`src/rtl/ped_walk_render_if.sv`:
```
// Pedestrian walk stream plus rendered strip/status outputs.
// master = walk controller side, slave = renderer side.
interface ped_walk_render_if #(
    parameter int N_LEDS = 16,
    parameter int CNT_W  = 8
);
    logic              ped_active;
    logic [1:0]        ped_sel;
    logic [7:0]        ped_phase;
    logic              err_clr;
    logic [N_LEDS-1:0] led_ns;
    logic [N_LEDS-1:0] led_ew;
    logic              trip_start;
    logic              trip_done;
    logic [1:0]        trip_dir;
    logic [CNT_W-1:0]  ns_trips;
    logic [CNT_W-1:0]  ew_trips;
    logic              proto_err;

    modport master (
        output ped_active, ped_sel, ped_phase, err_clr,
        input  led_ns, led_ew, trip_start, trip_done,
        input  trip_dir, ns_trips, ew_trips, proto_err
    );

    modport slave (
        input  ped_active, ped_sel, ped_phase, err_clr,
        output led_ns, led_ew, trip_start, trip_done,
        output trip_dir, ns_trips, ew_trips, proto_err
    );
endinterface

```
`src/rtl/ped_walk_render.sv`:
```
// Walk stream consumer: trip tracking, one-hot LED walker,
// trip pulses, saturating per-direction trip counters, sticky error.
module ped_walk_render #(
    parameter int N_LEDS = 16,
    parameter int CNT_W  = 8
) (
    input logic              clk,
    input logic              rst_n,
    ped_walk_render_if.slave bus
);
    localparam int PW = $clog2(N_LEDS);
    localparam int SH = 8 - PW;
    localparam logic [N_LEDS-1:0] ONE = N_LEDS'(1);

    typedef enum logic [1:0] {
        IDLE,
        TRACK,
        IGNORE
    } state_t;

    state_t            state_q, state_d;
    logic [1:0]        dir_q, dir_d;
    logic [7:0]        prev_q, prev_d;
    logic [N_LEDS-1:0] ns_led_q, ns_led_d;
    logic [N_LEDS-1:0] ew_led_q, ew_led_d;
    logic              start_q, start_d;
    logic              done_q, done_d;
    logic [1:0]        tdir_q, tdir_d;
    logic [CNT_W-1:0]  ns_cnt_q, ns_cnt_d;
    logic [CNT_W-1:0]  ew_cnt_q, ew_cnt_d;
    logic              err_q, err_d;

    logic              act;
    logic [1:0]        sel;
    logic [7:0]        ph;
    logic              sel_ok;
    logic              viol;
    logic [PW-1:0]     pos;
    logic [N_LEDS-1:0] dot;

    assign act    = bus.ped_active;
    assign sel    = bus.ped_sel;
    assign ph     = bus.ped_phase;
    assign sel_ok = (sel == 2'b01) || (sel == 2'b10);
    assign pos    = PW'(ph >> SH);
    assign dot    = ONE << pos;

    always_comb begin
        state_d  = state_q;
        dir_d    = dir_q;
        prev_d   = prev_q;
        start_d  = 1'b0;
        done_d   = 1'b0;
        tdir_d   = tdir_q;
        ns_cnt_d = ns_cnt_q;
        ew_cnt_d = ew_cnt_q;
        viol     = 1'b0;
        unique case (state_q)
            IDLE: begin
                if (act) begin
                    if (sel_ok && ph == 8'd0) begin
                        state_d = TRACK;
                        dir_d   = sel;
                        tdir_d  = sel;
                        start_d = 1'b1;
                        prev_d  = 8'd0;
                    end else begin
                        viol    = 1'b1;
                        state_d = IGNORE;
                    end
                end
            end
            TRACK: begin
                if (prev_q == 8'hFF) begin
                    if (!act) begin
                        done_d  = 1'b1;
                        state_d = IDLE;
                    end else if (ph == 8'd0 && sel_ok) begin
                        // back-to-back: close old trip, open new one
                        done_d  = 1'b1;
                        start_d = 1'b1;
                        dir_d   = sel;
                        tdir_d  = sel;
                        prev_d  = 8'd0;
                    end else if (!(ph == 8'hFF && sel == dir_q)) begin
                        viol = 1'b1;
                    end
                end else if (act && sel == dir_q &&
                             (ph == prev_q || ph == prev_q + 8'd1)) begin
                    prev_d = ph;
                end else begin
                    viol = 1'b1;
                end
                if (viol) begin
                    state_d = act ? IGNORE : IDLE;
                    prev_d  = 8'd0;
                end
            end
            IGNORE: begin
                if (!act) begin
                    state_d = IDLE;
                end
            end
            default: state_d = IDLE;
        endcase

        if (done_d) begin
            if (dir_q == 2'b01) begin
                ns_cnt_d = (&ns_cnt_q) ? ns_cnt_q : ns_cnt_q + 1'b1;
            end else begin
                ew_cnt_d = (&ew_cnt_q) ? ew_cnt_q : ew_cnt_q + 1'b1;
            end
        end

        err_d = viol | (err_q & ~bus.err_clr);

        ns_led_d = '0;
        ew_led_d = '0;
        if (state_d == TRACK) begin
            if (dir_d == 2'b01) ns_led_d = dot;
            else                ew_led_d = dot;
        end
    end

    always_ff @(posedge clk or negedge rst_n) begin
        if (!rst_n) begin
            state_q  <= IDLE;
            dir_q    <= 2'b00;
            prev_q   <= 8'd0;
            ns_led_q <= '0;
            ew_led_q <= '0;
            start_q  <= 1'b0;
            done_q   <= 1'b0;
            tdir_q   <= 2'b00;
            ns_cnt_q <= '0;
            ew_cnt_q <= '0;
            err_q    <= 1'b0;
        end else begin
            state_q  <= state_d;
            dir_q    <= dir_d;
            prev_q   <= prev_d;
            ns_led_q <= ns_led_d;
            ew_led_q <= ew_led_d;
            start_q  <= start_d;
            done_q   <= done_d;
            tdir_q   <= tdir_d;
            ns_cnt_q <= ns_cnt_d;
            ew_cnt_q <= ew_cnt_d;
            err_q    <= err_d;
        end
    end

    assign bus.led_ns     = ns_led_q;
    assign bus.led_ew     = ew_led_q;
    assign bus.trip_start = start_q;
    assign bus.trip_done  = done_q;
    assign bus.trip_dir   = tdir_q;
    assign bus.ns_trips   = ns_cnt_q;
    assign bus.ew_trips   = ew_cnt_q;
    assign bus.proto_err  = err_q;
endmodule

```
`src/flat_wrapper.sv`:
```
// flat-port wrapper written by rule: the top's interface ports become plain ports
module ped_walk_render_flat 
#(
    parameter int N_LEDS = 16,
    parameter int CNT_W  = 8
)
  (clk, rst_n, bus_ped_active, bus_ped_sel, bus_ped_phase, bus_err_clr, bus_led_ns, bus_led_ew, bus_trip_start, bus_trip_done, bus_trip_dir, bus_ns_trips, bus_ew_trips, bus_proto_err);
  ped_walk_render_if #(.N_LEDS(N_LEDS), .CNT_W(CNT_W)) bus_i ();
  input logic clk;
  input logic rst_n;
  input wire logic [$bits(bus_i.ped_active)-1:0] bus_ped_active;
  input wire logic [$bits(bus_i.ped_sel)-1:0] bus_ped_sel;
  input wire logic [$bits(bus_i.ped_phase)-1:0] bus_ped_phase;
  input wire logic [$bits(bus_i.err_clr)-1:0] bus_err_clr;
  output wire logic [$bits(bus_i.led_ns)-1:0] bus_led_ns;
  output wire logic [$bits(bus_i.led_ew)-1:0] bus_led_ew;
  output wire logic [$bits(bus_i.trip_start)-1:0] bus_trip_start;
  output wire logic [$bits(bus_i.trip_done)-1:0] bus_trip_done;
  output wire logic [$bits(bus_i.trip_dir)-1:0] bus_trip_dir;
  output wire logic [$bits(bus_i.ns_trips)-1:0] bus_ns_trips;
  output wire logic [$bits(bus_i.ew_trips)-1:0] bus_ew_trips;
  output wire logic [$bits(bus_i.proto_err)-1:0] bus_proto_err;
  assign bus_i.ped_active = bus_ped_active;
  assign bus_i.ped_sel = bus_ped_sel;
  assign bus_i.ped_phase = bus_ped_phase;
  assign bus_i.err_clr = bus_err_clr;
  assign bus_led_ns = bus_i.led_ns;
  assign bus_led_ew = bus_i.led_ew;
  assign bus_trip_start = bus_i.trip_start;
  assign bus_trip_done = bus_i.trip_done;
  assign bus_trip_dir = bus_i.trip_dir;
  assign bus_ns_trips = bus_i.ns_trips;
  assign bus_ew_trips = bus_i.ew_trips;
  assign bus_proto_err = bus_i.proto_err;
  ped_walk_render #(.N_LEDS(N_LEDS), .CNT_W(CNT_W)) u_core (.clk(clk), .rst_n(rst_n), .bus(bus_i));
endmodule
```
`config.mk`:
```
export PLATFORM = asap7
export DESIGN_NAME = ped_walk_render_flat
export DESIGN_NICKNAME = d
export VERILOG_FILES = /design/src/rtl/ped_walk_render_if.sv /design/src/rtl/ped_walk_render.sv /design/src/flat_wrapper.sv
export SDC_FILE = /design/constraint.sdc
export NUM_CORES = 1
export LEC_CHECK = 0
export BUFFER_PORTS_ARGS = -buffer_cell BUFx2_ASAP7_75t_R
export CORE_MARGIN = 1.2
export CORE_UTILIZATION = 43
export CORNER = TC
export CTS_BUF_LIST = BUFx16f_ASAP7_75t_R
export DETAILED_ROUTE_END_ITERATION = 12
export PLACE_DENSITY = 0.76
export SLEW_MARGIN = 20
export SYNTH_ARGS = -nofsm -noshare
export SYNTH_HDL_FRONTEND = slang
export SYNTH_SLANG_ARGS = --single-unit
```
`constraint.sdc`:
```
# times in ps, capacitances in fF
create_clock -name clk -period 930 [get_ports clk]
set_input_delay 93 -clock clk [delete_from_list [all_inputs] [get_ports clk]]
set_output_delay 93 -clock clk [all_outputs]
set_load 1 [all_outputs]
```
==> results of run 1 <==
per-stage QoR:
| stage | hold WS (ps) | utilization |
|---|---|---|
| 6_report | 59.22 | 0.5493 |
| 4_1_cts | 59.78 | 0.5493 |
| 3_3_place_gp | 58.71 | 0.5197 |
| 2_1_floorplan | 56.80 | - |
| 5_1_grt | 62.48 | 0.5493 |
| 3_5_place_dp | 59.96 | 0.5197 |
flip-flops by register name (all words and copies together), names as in the netlist, 2 cells and up:
signal               cells
u_core.bus.led_ew       16
u_core.bus.led_ns       16
u_core.bus.ew_trips      8
u_core.bus.ns_trips      8
u_core.prev_q            8
u_core.bus.trip_dir      2
u_core.dir_q             2
u_core.state_q           2
power by group:
part / switching (mW) / internal [mW] / total (mW)
registers: 0.000809 / 0.0510 / 0.0519
clock network: 0.0372 / 0.0685 / 0.106
logic: 0.00894 / 0.00510 / 0.0141
worst max-delay path: cells and delay by family, from the launching register on:
family / cells / cell delay, ps
AO/OA/AOI/OAI: 3 / 182
AND/OR/NAND/NOR: 3 / 175
flip-flops: 1 / 85
cell usage after synthesis, drive strengths merged:
cell       number
OR3             9
AND2           14
AO221           1
NOR3            2
AO21            2
INV            74
OA21           16
AND5            1
TIEHI           1
DFFASRHQN      65
NAND3           2
AOI21           3
OA31            1
OAI21           6
NAND2          11
OA211          33
AND3           14
AND4            5
OR4             7
OR5             9
NOR2            9
BUF            18
OR2             9
XOR2           11
AO32           10
XNOR2          13
final cells by class:
cell class	instances	area [sq um]	area share
inverters	74	3.237	0.05208
well taps	78	2.274	0.03659
multi-input cells	188	20.91	0.3364
clock inverters	7	0.4666	0.007506
tie cells	65	2.843	0.04574
clock buffers	9	2.887	0.04645
repair buffers	67	4.899	0.07882
flip-flops and latches	65	24.64	0.3964
path summary, 6_finish.rpt:
| kind | cells past startpoint | end | slack, ps | from |
|---|---|---|---|---|
| hold reg to reg | 1 | u_core.bus.ew_trips[7] | 59 | u_core.bus.ew_trips[7] |
| max in group asynchronous | 2 | u_core.bus.led_ns[11] | 785 | rst_n |
| min in group asynchronous | 2 | u_core.bus.ew_trips[3] | 92 | rst_n |
| setup / recovery | 6 | u_core.bus.led_ns[11] | 455 | u_core.prev_q[1] |
| hold / removal | 1 | u_core.bus.ew_trips[7] | 59 | u_core.bus.ew_trips[7] |
| setup reg to reg | 6 | u_core.bus.led_ns[11] | 455 | u_core.prev_q[1] |
placed cells by master, fill, tap and decap left out, types with 10 or more instances in the layout:
cell type    count
TIEHIx1         65
OA211x2         33
NAND2x1         11
AND2x2          14
XOR2x2          11
INVx1           75
DFFASRHQNx1     65
OA21x2          16
XNOR2x2         12
AND3x1          14
BUFx2           66
AO32x1          10
kinds of logic (layout without fill, tap and decap cells):
group | after synthesis | in the layout | share of synthesized area
compound gates | 72 | 72 | 0.1642
xor+xnor | 24 | 24 | 0.07703
buf+inv | 92 | 157 | 0.09099
flops | 65 | 65 | 0.4913
other cells | 1 | 65 | 0.0008721
simple gates | 92 | 92 | 0.1756
layer usage:
layer  GRT usage  vias up
M4       0.02576       43
M5       0.02858        0
M3        0.1306      197
M6             0        0
M1             -     1339
M2        0.1331     1943
M7             0        -
==> run_results.csv, run 1 <==
group,metric,value,unit
routing,drc,0,
grt,grt_pass1_wl,1501,um
layout,num_antenna_cells,0,
die,start_util,0.4432,
routing,avgRoutedWirePerCell,1.658,um
routing,dr_total_vias,3522,
cts,clk_latency,47,ps
placed_design,dp_slack,453.8,ps
cts,htreeDepth,3,
power,p_leak,46.53,nW
die,die-area,174.2,sq um
timing,slew_headroom,0.3801,
power,power.total,0.1717,mW
worst_setup_path,slowest_delay,90,ps
placed_design,gp_congestion,0.5436,
timing,setup_slack,454.9,ps
timing,rsz0062_at_grt,"no",
synth,yosys-top-cells-area,"DFFASRHQNx1 (49%), OA211x2 (7.7%), INVx1 (6.5%)",
timing,fin_tns_setup,0,ps
flow_run,max_cap_violations,0,
synth,ys_seq_elements,65,
timing,drv_slew,0,
layout,drive_above_1_share,0.3747,
synth,avgSynthCellArea,0.1450,sq um
worst_setup_path,cp_data_arrival_time,500,ps
cts,cts_root_buffer,"BUFx16f",
placed_design,dpl_cell_area,58.80,sq um
worst_setup_path,cp-end-kind,"flop",
die,rows,39,
min_path,hold_path_class,"reg2reg",
layout,syn2layout_area_growth,23.92,%
timing,min_period,475.1,ps
cts,cts_buffers,9,
worst_setup_path,worstPathRequired,955,ps
routing,ant_nets,0,
synth,syn_inst,346,
cts,cts.clk_slew.worst_paths,10,ps
cts,postCtsHoldBufs,0,
placed_design,portBuffers,66,
routing,drtIter0Drc,111,
synth,synth_area,50.16,sq um
worst_setup_path,crit_slowest_cell,"AOI21x1",
synth,synth_warnings,1,
cts,cts_setup_buffers,0,
routing,dr_wl_m4,78,um
layout,stdcell_count,553,
synth,yosysSeqAreaShare,0.4913,
cts,tritoncts,"done",
routing,top_layer,"M5",
routing,wl_m3,456,um
timing,hold_viol,0,
status,status,"completed",
synth,ys_types,28,
cts,cts_resized,0,
routing,wirelength,917,um
grt,grt_max_degree,66,
worst_setup_path,path_cells,"OR5x1 -> OR5x1 -> OA211x2 -> OR5x1 -> AOI21x1 -> OA211x2",
worst_setup_path,critPathMaxFanout,33,
placed_design,place_inst,537,
routing,dr.pass1.iters,3,
power,ir_drop,1.485,mV
timing,worst_clock_skew,3.384,ps
die,core,113.2,sq um
die,die_y,13.20,um
timing,setup_viol_count_final,0,
cts,clock_path_buffers,2,
synth,synth_top_area_cell,"DFFASRHQNx1",
worst_setup_path,cp_common_cell,"OR5x1",
grt,grt_pass1_vias,3264,
cts,clock-sinks,65,
timing,worst_pin_slew,198.4,ps
layout,fin_nets,484,
timing,max_freq,2105,MHz
synth,synth_top_area_share,0.4913,
grt,overflow,0,
die,die_w,13.20,um
routing,vias_per_cell,6.369,
layout,final_cell_area,62.15,sq um
routing,wl_m2,338,um
worst_setup_path,critPathKind,"reg2reg",
power,power_density,2762,nW/um^2
die,io-pin-count,67,
layout,fill_cells,577,
placed_design,dp_hpwl,683.6,um
grt,grt_usage,0.06482,
worst_setup_path,cp-start-kind,"flop",
timing,fin_crit_sh,0.5109,
(Power assumes the default switching activity.)
==> run 2: changes to the inputs <==
--- a/config.mk
+++ b/config.mk
@@ -5,13 +5,14 @@
 export SDC_FILE = /design/constraint.sdc
 export NUM_CORES = 1
 export LEC_CHECK = 0
+export ABC_AREA = 1
 export BUFFER_PORTS_ARGS = -buffer_cell BUFx2_ASAP7_75t_R
 export CORE_MARGIN = 1.2
 export CORE_UTILIZATION = 43
 export CORNER = TC
 export CTS_BUF_LIST = BUFx16f_ASAP7_75t_R
 export DETAILED_ROUTE_END_ITERATION = 12
-export PLACE_DENSITY = 0.76
+export PLACE_DENSITY = 0.78
 export SLEW_MARGIN = 20
 export SYNTH_ARGS = -nofsm -noshare
 export SYNTH_HDL_FRONTEND = slang
==> constraint.sdc (replaced) <==
# times in ps, capacitances in fF
create_clock -name clk -period 390 [get_ports clk]
set_input_delay 39 -clock clk [delete_from_list [all_inputs] [get_ports clk]]
set_output_delay 39 -clock clk [all_outputs]
set_load 1 [all_outputs]
==> run 2 against run 1 <==
Effect of this change:
- worst setup slack got worse by 440 ps
- non-clock buffer count increased by 16
- register-to-register slack got worse by 440 ps
==> run_results.csv, run 2 <==
group,metric,value,unit
status,status,"completed",
worst_setup_path,cp-end-kind,"flop",
placed_design,portBuffers,66,
timing,max_freq,2659,MHz
die,rows,41,
synth,ys_types,30,
synth,yosys-top-cells-count,"INVx1 (85), DFFASRHQNx1 (65), NOR2x1 (25), NOR3x2 (20), XOR2x2 (19)",
grt,grt_util_m4,0.02104,
timing,setup_viol_count_final,0,
die,die-area,192.0,sq um
min_path,min_path_cells,3,
layout,utilization,0.5579,
grt,grt_pass1_wl,1692,um
routing,dr_wl_m4,95,um
worst_setup_path,r2r_slack,14,ps
worst_setup_path,critPathKind,"reg2reg",
routing,dr_total_vias,3645,
grt,grtUsagem3,0.1362,
placed_design,dp_hpwl,782,um
synth,syn_inst,366,
routing,wirelength,1025,um
synth,synth_top_area_share,0.4365,
synth,synth_warnings,1,
min_path,worstHoldStart,"bus_err_clr",
worst_setup_path,cp_data_arrival_time,416,ps
routing,drtIter0Drc,75,
timing,hold_viol,0,
cts,clock-sinks,65,
layout,fill_cells,574,
worst_setup_path,r2r-end,"u_core.bus.led_ns[10]",
cts,postCtsHoldBufs,0,
synth,synth.most_common_cell,"INVx1",
timing,fin_tns_setup,0,ps
cts,tritoncts,"done",
timing,worst_clock_skew,3.576,ps
layout,drive_above_1_share,0.3243,
flow_run,max_cap_violations,0,
die,start_util,0.4476,
layout,final_common_cell,"INVx1",
grt,busiest_layer,"M2",
grt,overflow,0,
power,ir_drop,2.514,mV
die,core,126.1,sq um
cts,clk_latency,47,ps
power,p_leak,51.01,nW
grt,grt_pass1_vias,3523,
cts,htreeDepth,3,
layout,num_antenna_cells,0,
synth,async_reset_ff_frac,1.000,
worst_setup_path,critPathMaxFanout,6,
synth,yosysSeqAreaShare,0.4365,
worst_setup_path,slowest_delay,82,ps
worst_setup_path,crit_slowest_cell,"DFFASRHQNx1",
cts,cts_root_buffer,"BUFx16f",
layout,layout_common_cells,"INVx1 (85), BUFx2 (66), DFFASRHQNx1 (65), TIEHIx1 (65), NOR2x1 (24)",
synth,avgSynthCellArea,0.1542,sq um
timing,drv_slew,0,
timing,fin_crit_sh,0.9643,
timing,min_period,376.1,ps
cts,clock_path_buffers,2,
layout,fin_nets,527,
die,die_y,13.86,um
worst_setup_path,worstPathRequired,430,ps
timing,worst_pin_slew,192.6,ps
grt,grt_usage,0.06770,
cts,cts_buffers,9,
synth,ys_dominant_reg_cell,"DFFASRHQNx1",
die,io-pin-count,67,
routing,drc,0,
synth,synth_top_area_cell,"DFFASRHQNx1",
routing,vias_per_cell,6.075,
cts,cts.clk_slew.worst_paths,11,ps
timing,rsz0062_at_grt,"no",
timing,slew_headroom,0.3981,
routing,wl_m2,376,um
worst_setup_path,path_cells,"NOR3x1 -> AND3x2 -> INVx1 -> AO21x1 -> NOR2x2 -> NOR2x1 -> NOR2x2 -> INVx3 -> NAND2x2 -> BUFx6f -> NOR3x2",
worst_setup_path,cp_common_cell,"NOR2x2",
min_path,hold_path_class,"in2reg",
routing,wl_m3,520,um
grt,grtUsagem2,0.1517,
worst_setup_path,reg2reg_depth,11,
die,die_w,13.86,um
routing,avgRoutedWirePerCell,1.708,um
routing,ant_nets,0,
power,power_density,5944,nW/um^2
placed_design,gp_congestion,0.5302,
synth,yosys-top-cells-area,"DFFASRHQNx1 (44%), NOR3x2 (10%), INVx1 (6.6%)",
min_path,whs_endpoint,"u_core.bus.proto_err",
routing,dr.pass1.iters,4,
synth,synth_area,56.45,sq um
power,power.total,0.4182,mW
worst_setup_path,cp-start-kind,"flop",
worst_setup_path,r2r-start,"u_core.prev_q[1]",
worst_setup_path,crit_path_start,"u_core.prev_q[1]",
synth,ys_seq_elements,65,
grt,grt_max_degree,43,
layout,syn2layout_area_growth,24.64,%
## run 2: cell types whose count changed in the layout (fill, tap and decap cells not counted), moves of 10 or more
cell	delta
OA211x2	-33
NOR3x2	+20
NOR2x1	+15
OA21x2	-14
NOR3x1	+11
AO32x1	-10
BUFx3	+10
INVx1	+10
OR4x1	+10
## run 2: worst max path at each step
stage / to / cells after the start
detailed placement: u_core.bus.led_ns[10] / 11
floorplan: u_core.bus.led_ew[10] / 11
finish: u_core.bus.led_ns[10] / 11
CTS: u_core.bus.led_ns[15] / 11
global route: u_core.bus.led_ns[10] / 11
global placement: u_core.bus.led_ew[9] / 11
## run 2: per-stage QoR
stage / worst slack (ps) / area [sq um] / instances / hold WS [ps]
final: 13.93 / 70.36 / 600 / 19.02
after global routing: 3.367 / 70.36 / 600 / 17.67
after floorplan: 20.44 / 59.25 / 430 / 17.84
after detailed placement: 15.28 / 66.72 / 583 / 58.71
after CTS: 18.59 / 70.16 / 599 / 19.40
after global placement: 20.84 / 66.72 / 583 / 57.89
## run 2: kinds of logic (layout without fill, tap and decap cells)
logic type | Yosys count | after routing | share of synthesized area
buf+inv | 100 | 188 | 0.09685
other cells | 1 | 65 | 0.0007748
compound gates | 40 | 40 | 0.07851
xor+xnor | 26 | 26 | 0.07386
simple gates | 134 | 134 | 0.3135
flops | 65 | 65 | 0.4365
## run 2: metal layers
layer | up-vias | share of wire
M3 | 239 | 0.51
M4 | 40 | 0.093
M1 | 1360 | -
M5 | 0 | 0.032
M7 | - | 0
M6 | 0 | 0
M2 | 2006 | 0.37
## run 2: report_power, final
part,switching (mW),internal (mW)
sequential,0.000620,0.119
combinational,0.0255,0.0117
clock,0.0961,0.165
## run 2: final cells by class
cell class / instances / area, sq um / share of cell area
Clock inverter: 7 / 0.5540 / 0.007874
Clock buffer: 9 / 2.887 / 0.04103
Multi-Input combinational cell: 200 / 26.36 / 0.3746
Inverter: 89 / 3.980 / 0.05657
Timing Repair Buffer: 83 / 6.707 / 0.09532
Tap cell: 82 / 2.391 / 0.03398
Tie cell: 65 / 2.843 / 0.04041
Sequential cell: 65 / 24.64 / 0.3502
## run 2: what timing repair did
| action | in CTS | in global routing |
|---|---|---|
| gates resized for setup | 0 | 1 |
| endpoints found under the setup margin | 0 | 9 |
| setup buffers | 0 | 1 |
| hold endpoints to repair | 0 | 0 |
## run 2: critical path, delay by kind of cell (launching register included)
kind / cells / cell delay [ps]
DFF: 1 / 82
AOI/OAI and AO/OA: 1 / 36
and+or+nand+nor: 7 / 183
buffers and inverters: 3 / 61
==> run 3: changes to the inputs <==
--- a/config.mk
+++ b/config.mk
@@ -6,11 +6,12 @@
 export NUM_CORES = 1
 export LEC_CHECK = 0
 export ABC_AREA = 1
-export BUFFER_PORTS_ARGS = -buffer_cell BUFx2_ASAP7_75t_R
+export BUFFER_PORTS_ARGS = -buffer_cell BUFx3_ASAP7_75t_R
 export CORE_MARGIN = 1.2
 export CORE_UTILIZATION = 43
 export CORNER = TC
 export CTS_BUF_LIST = BUFx16f_ASAP7_75t_R
+export CTS_CLUSTER_DIAMETER = 30
 export DETAILED_ROUTE_END_ITERATION = 12
 export PLACE_DENSITY = 0.78
 export SLEW_MARGIN = 20
==> run 3 against run 2 <==
Effect of this change:
- combinational power about the same
- largest power group unchanged
- core utilization up 0.35 points
- clock power is 3% lower
- sequential power about the same
- register-to-register slack gained 6 ps
- cell area grew 0.62%
- clock-buffer cell count is the same
==> run_results.csv, run 3 (synthesized netlist as in run 2, its figures left out) <==
group,metric,value,unit
routing,top_layer,"M5",
timing,max_freq,2701,MHz
die,die_y,13.86,um
grt,overflow,0,
worst_setup_path,r2r-end,"u_core.bus.led_ns[6]",
routing,vias_per_cell,5.998,
worst_setup_path,cp_data_arrival_time,395,ps
routing,avgRoutedWirePerCell,1.732,um
worst_setup_path,reg2reg_depth,11,
routing,wl_m3,517,um
die,die_w,13.86,um
power,ir_drop,2.499,mV
timing,min_period,370.3,ps
worst_setup_path,r2r-start,"u_core.prev_q[0]",
routing,wirelength,1036,um
layout,utilization,0.5613,
grt,grt_pass1_vias,3503,
cts,tritoncts,"done",
placed_design,dp_hpwl,792.4,um
placed_design,portBuffers,66,
timing,worst_pin_slew,215.9,ps
power,power_density,5792,nW/um^2
worst_setup_path,crit_slowest_cell,"DFFASRHQNx1",
routing,drc,0,
timing,hold_viol,0,
routing,ant_nets,0,
layout,drive_above_1_share,0.3198,
routing,dr_total_vias,3587,
power,p_leak,54.18,nW
timing,drv_slew,0,
worst_setup_path,critPathKind,"reg2reg",
layout,fin_nets,525,
die,core,126.1,sq um
grt,grt_max_degree,66,
routing,dr_wl_m4,78,um
routing,drtIter0Drc,87,
worst_setup_path,cp-start-kind,"flop",
layout,final_common_cell,"INVx1",
min_path,whs_endpoint,"u_core.bus.proto_err",
timing,setup_viol_count_final,0,
grt,grt_pass1_wl,1695,um
layout,syn2layout_area_growth,25.41,%
grt,grt_usage,0.06885,
min_path,min_path_cells,3,
layout,layout_common_cells,"INVx1 (85), BUFx3 (77), DFFASRHQNx1 (65), TIEHIx1 (65), NOR2x1 (25)",
die,io-pin-count,67,
worst_setup_path,critPathBufInv,3,
worst_setup_path,r2r_slack,20,ps
die,start_util,0.4476,
worst_setup_path,slowest_delay,78,ps
cts,postCtsHoldBufs,0,
worst_setup_path,worstPathRequired,415,ps
worst_setup_path,critPathMaxFanout,7,
timing,fin_tns_setup,0,ps
timing,rsz0062_at_grt,"no",
cts,htreeDepth,3,
routing,dr.pass1.iters,3,
cts,cts.clk_slew.worst_paths,10,ps
min_path,hold_path_class,"in2reg",
timing,slew_headroom,0.3253,
worst_setup_path,critPathTopFamily,"simple AND/OR/NAND/NOR gates",
die,rows,41,
layout,num_antenna_cells,0,
cts,cts_buffers,9,
cts,cts_resized,0,
cts,clk_latency,47,ps
cts,cts_root_buffer,"BUFx16f",
cts,clock_path_buffers,2,
routing,wl_m2,402,um
timing,worst_clock_skew,3.675,ps
min_path,worstHoldStart,"bus_err_clr",
placed_design,gp_congestion,0.5304,
worst_setup_path,cp-end-kind,"flop",
cts,cts_setup_buffers,0,
worst_setup_path,path_cells,"NOR3x1 -> AND3x2 -> INVx1 -> AO21x1 -> NOR2x2 -> NOR2x1 -> NOR2x2 -> INVx3 -> NAND2x2 -> BUFx6f -> NOR3x2",
flow_run,max_cap_violations,0,
status,status,"completed",
timing,fin_crit_sh,0.9494,
die,die-area,192.0,sq um
cts,clock-sinks,65,
worst_setup_path,cp_common_cell,"NOR2x2",
==> run 3: worst max-delay path by stage <==
stage	start	end	slack, ps	cells after the start
floorplan	u_core.prev_q[3]	u_core.bus.led_ew[10]	20	11
global route	u_core.prev_q[0]	u_core.bus.led_ew[13]	6	11
detailed placement	u_core.prev_q[0]	u_core.bus.led_ew[11]	21	11
CTS	u_core.prev_q[0]	u_core.bus.led_ns[15]	20	11
global placement	bus_ped_phase[6]	u_core.bus.led_ew[13]	25	11
finish	u_core.prev_q[0]	u_core.bus.led_ns[6]	20	11
==> run 3: worst reg2reg max path: stages, from the launching register on <==
cell and delay, ps:
DFFASRHQNx1 78, NOR3x1 37, AND3x2 29, INVx1 12
AO21x1 34, NOR2x2 27, NOR2x1 21, NOR2x2 20
INVx3 13, NAND2x2 24, BUFx6f 40, NOR3x2 15
==> run 3: metrics by stage <==
stage	cell area [sq um]	total power [mW]	hold slack, ps	std cells	setup WS, ps
finish	70.80	0.4101	18.36	598	19.73
global route	70.80	0.4216	18.51	598	6.173
CTS	70.80	0.4125	16.52	598	20.31
detailed placement	67.48	0.1590	58.43	582	20.65
global placement	67.48	0.1586	57.80	582	25.05
floorplan	59.25	0.1485	17.84	430	20.44
==> run 3: layer usage <==
layer  vias to the layer above  global-route usage
M7                           -                   0
M6                           0                   0
M5                           0             0.02794
M4                          46             0.01838
M3                         209              0.1400
M2                        1975              0.1516
M1                        1357                   -
==> run 3: area by class of cell <==
| cell class | instances | area (sq um) |
|---|---|---|
| Tap cell | 82 | 2.391 |
| Clock inverter | 7 | 0.4374 |
| Multi-Input combinational cell | 200 | 26.30 |
| Clock buffer | 9 | 2.887 |
| Tie cell | 65 | 2.843 |
| Inverter | 89 | 3.980 |
| Timing Repair Buffer | 81 | 7.319 |
| Sequential cell | 65 | 24.64 |
| Fill cell | 645 | 55.33 |
==> run 3: where the power goes <==
| part | leakage (nW) | internal, mW | switching (mW) |
|---|---|---|---|
| clock network | 5.01 | 0.162 | 0.0905 |
| registers | 9.84 | 0.119 | 0.000634 |
| logic | 39.3 | 0.0121 | 0.0253 |
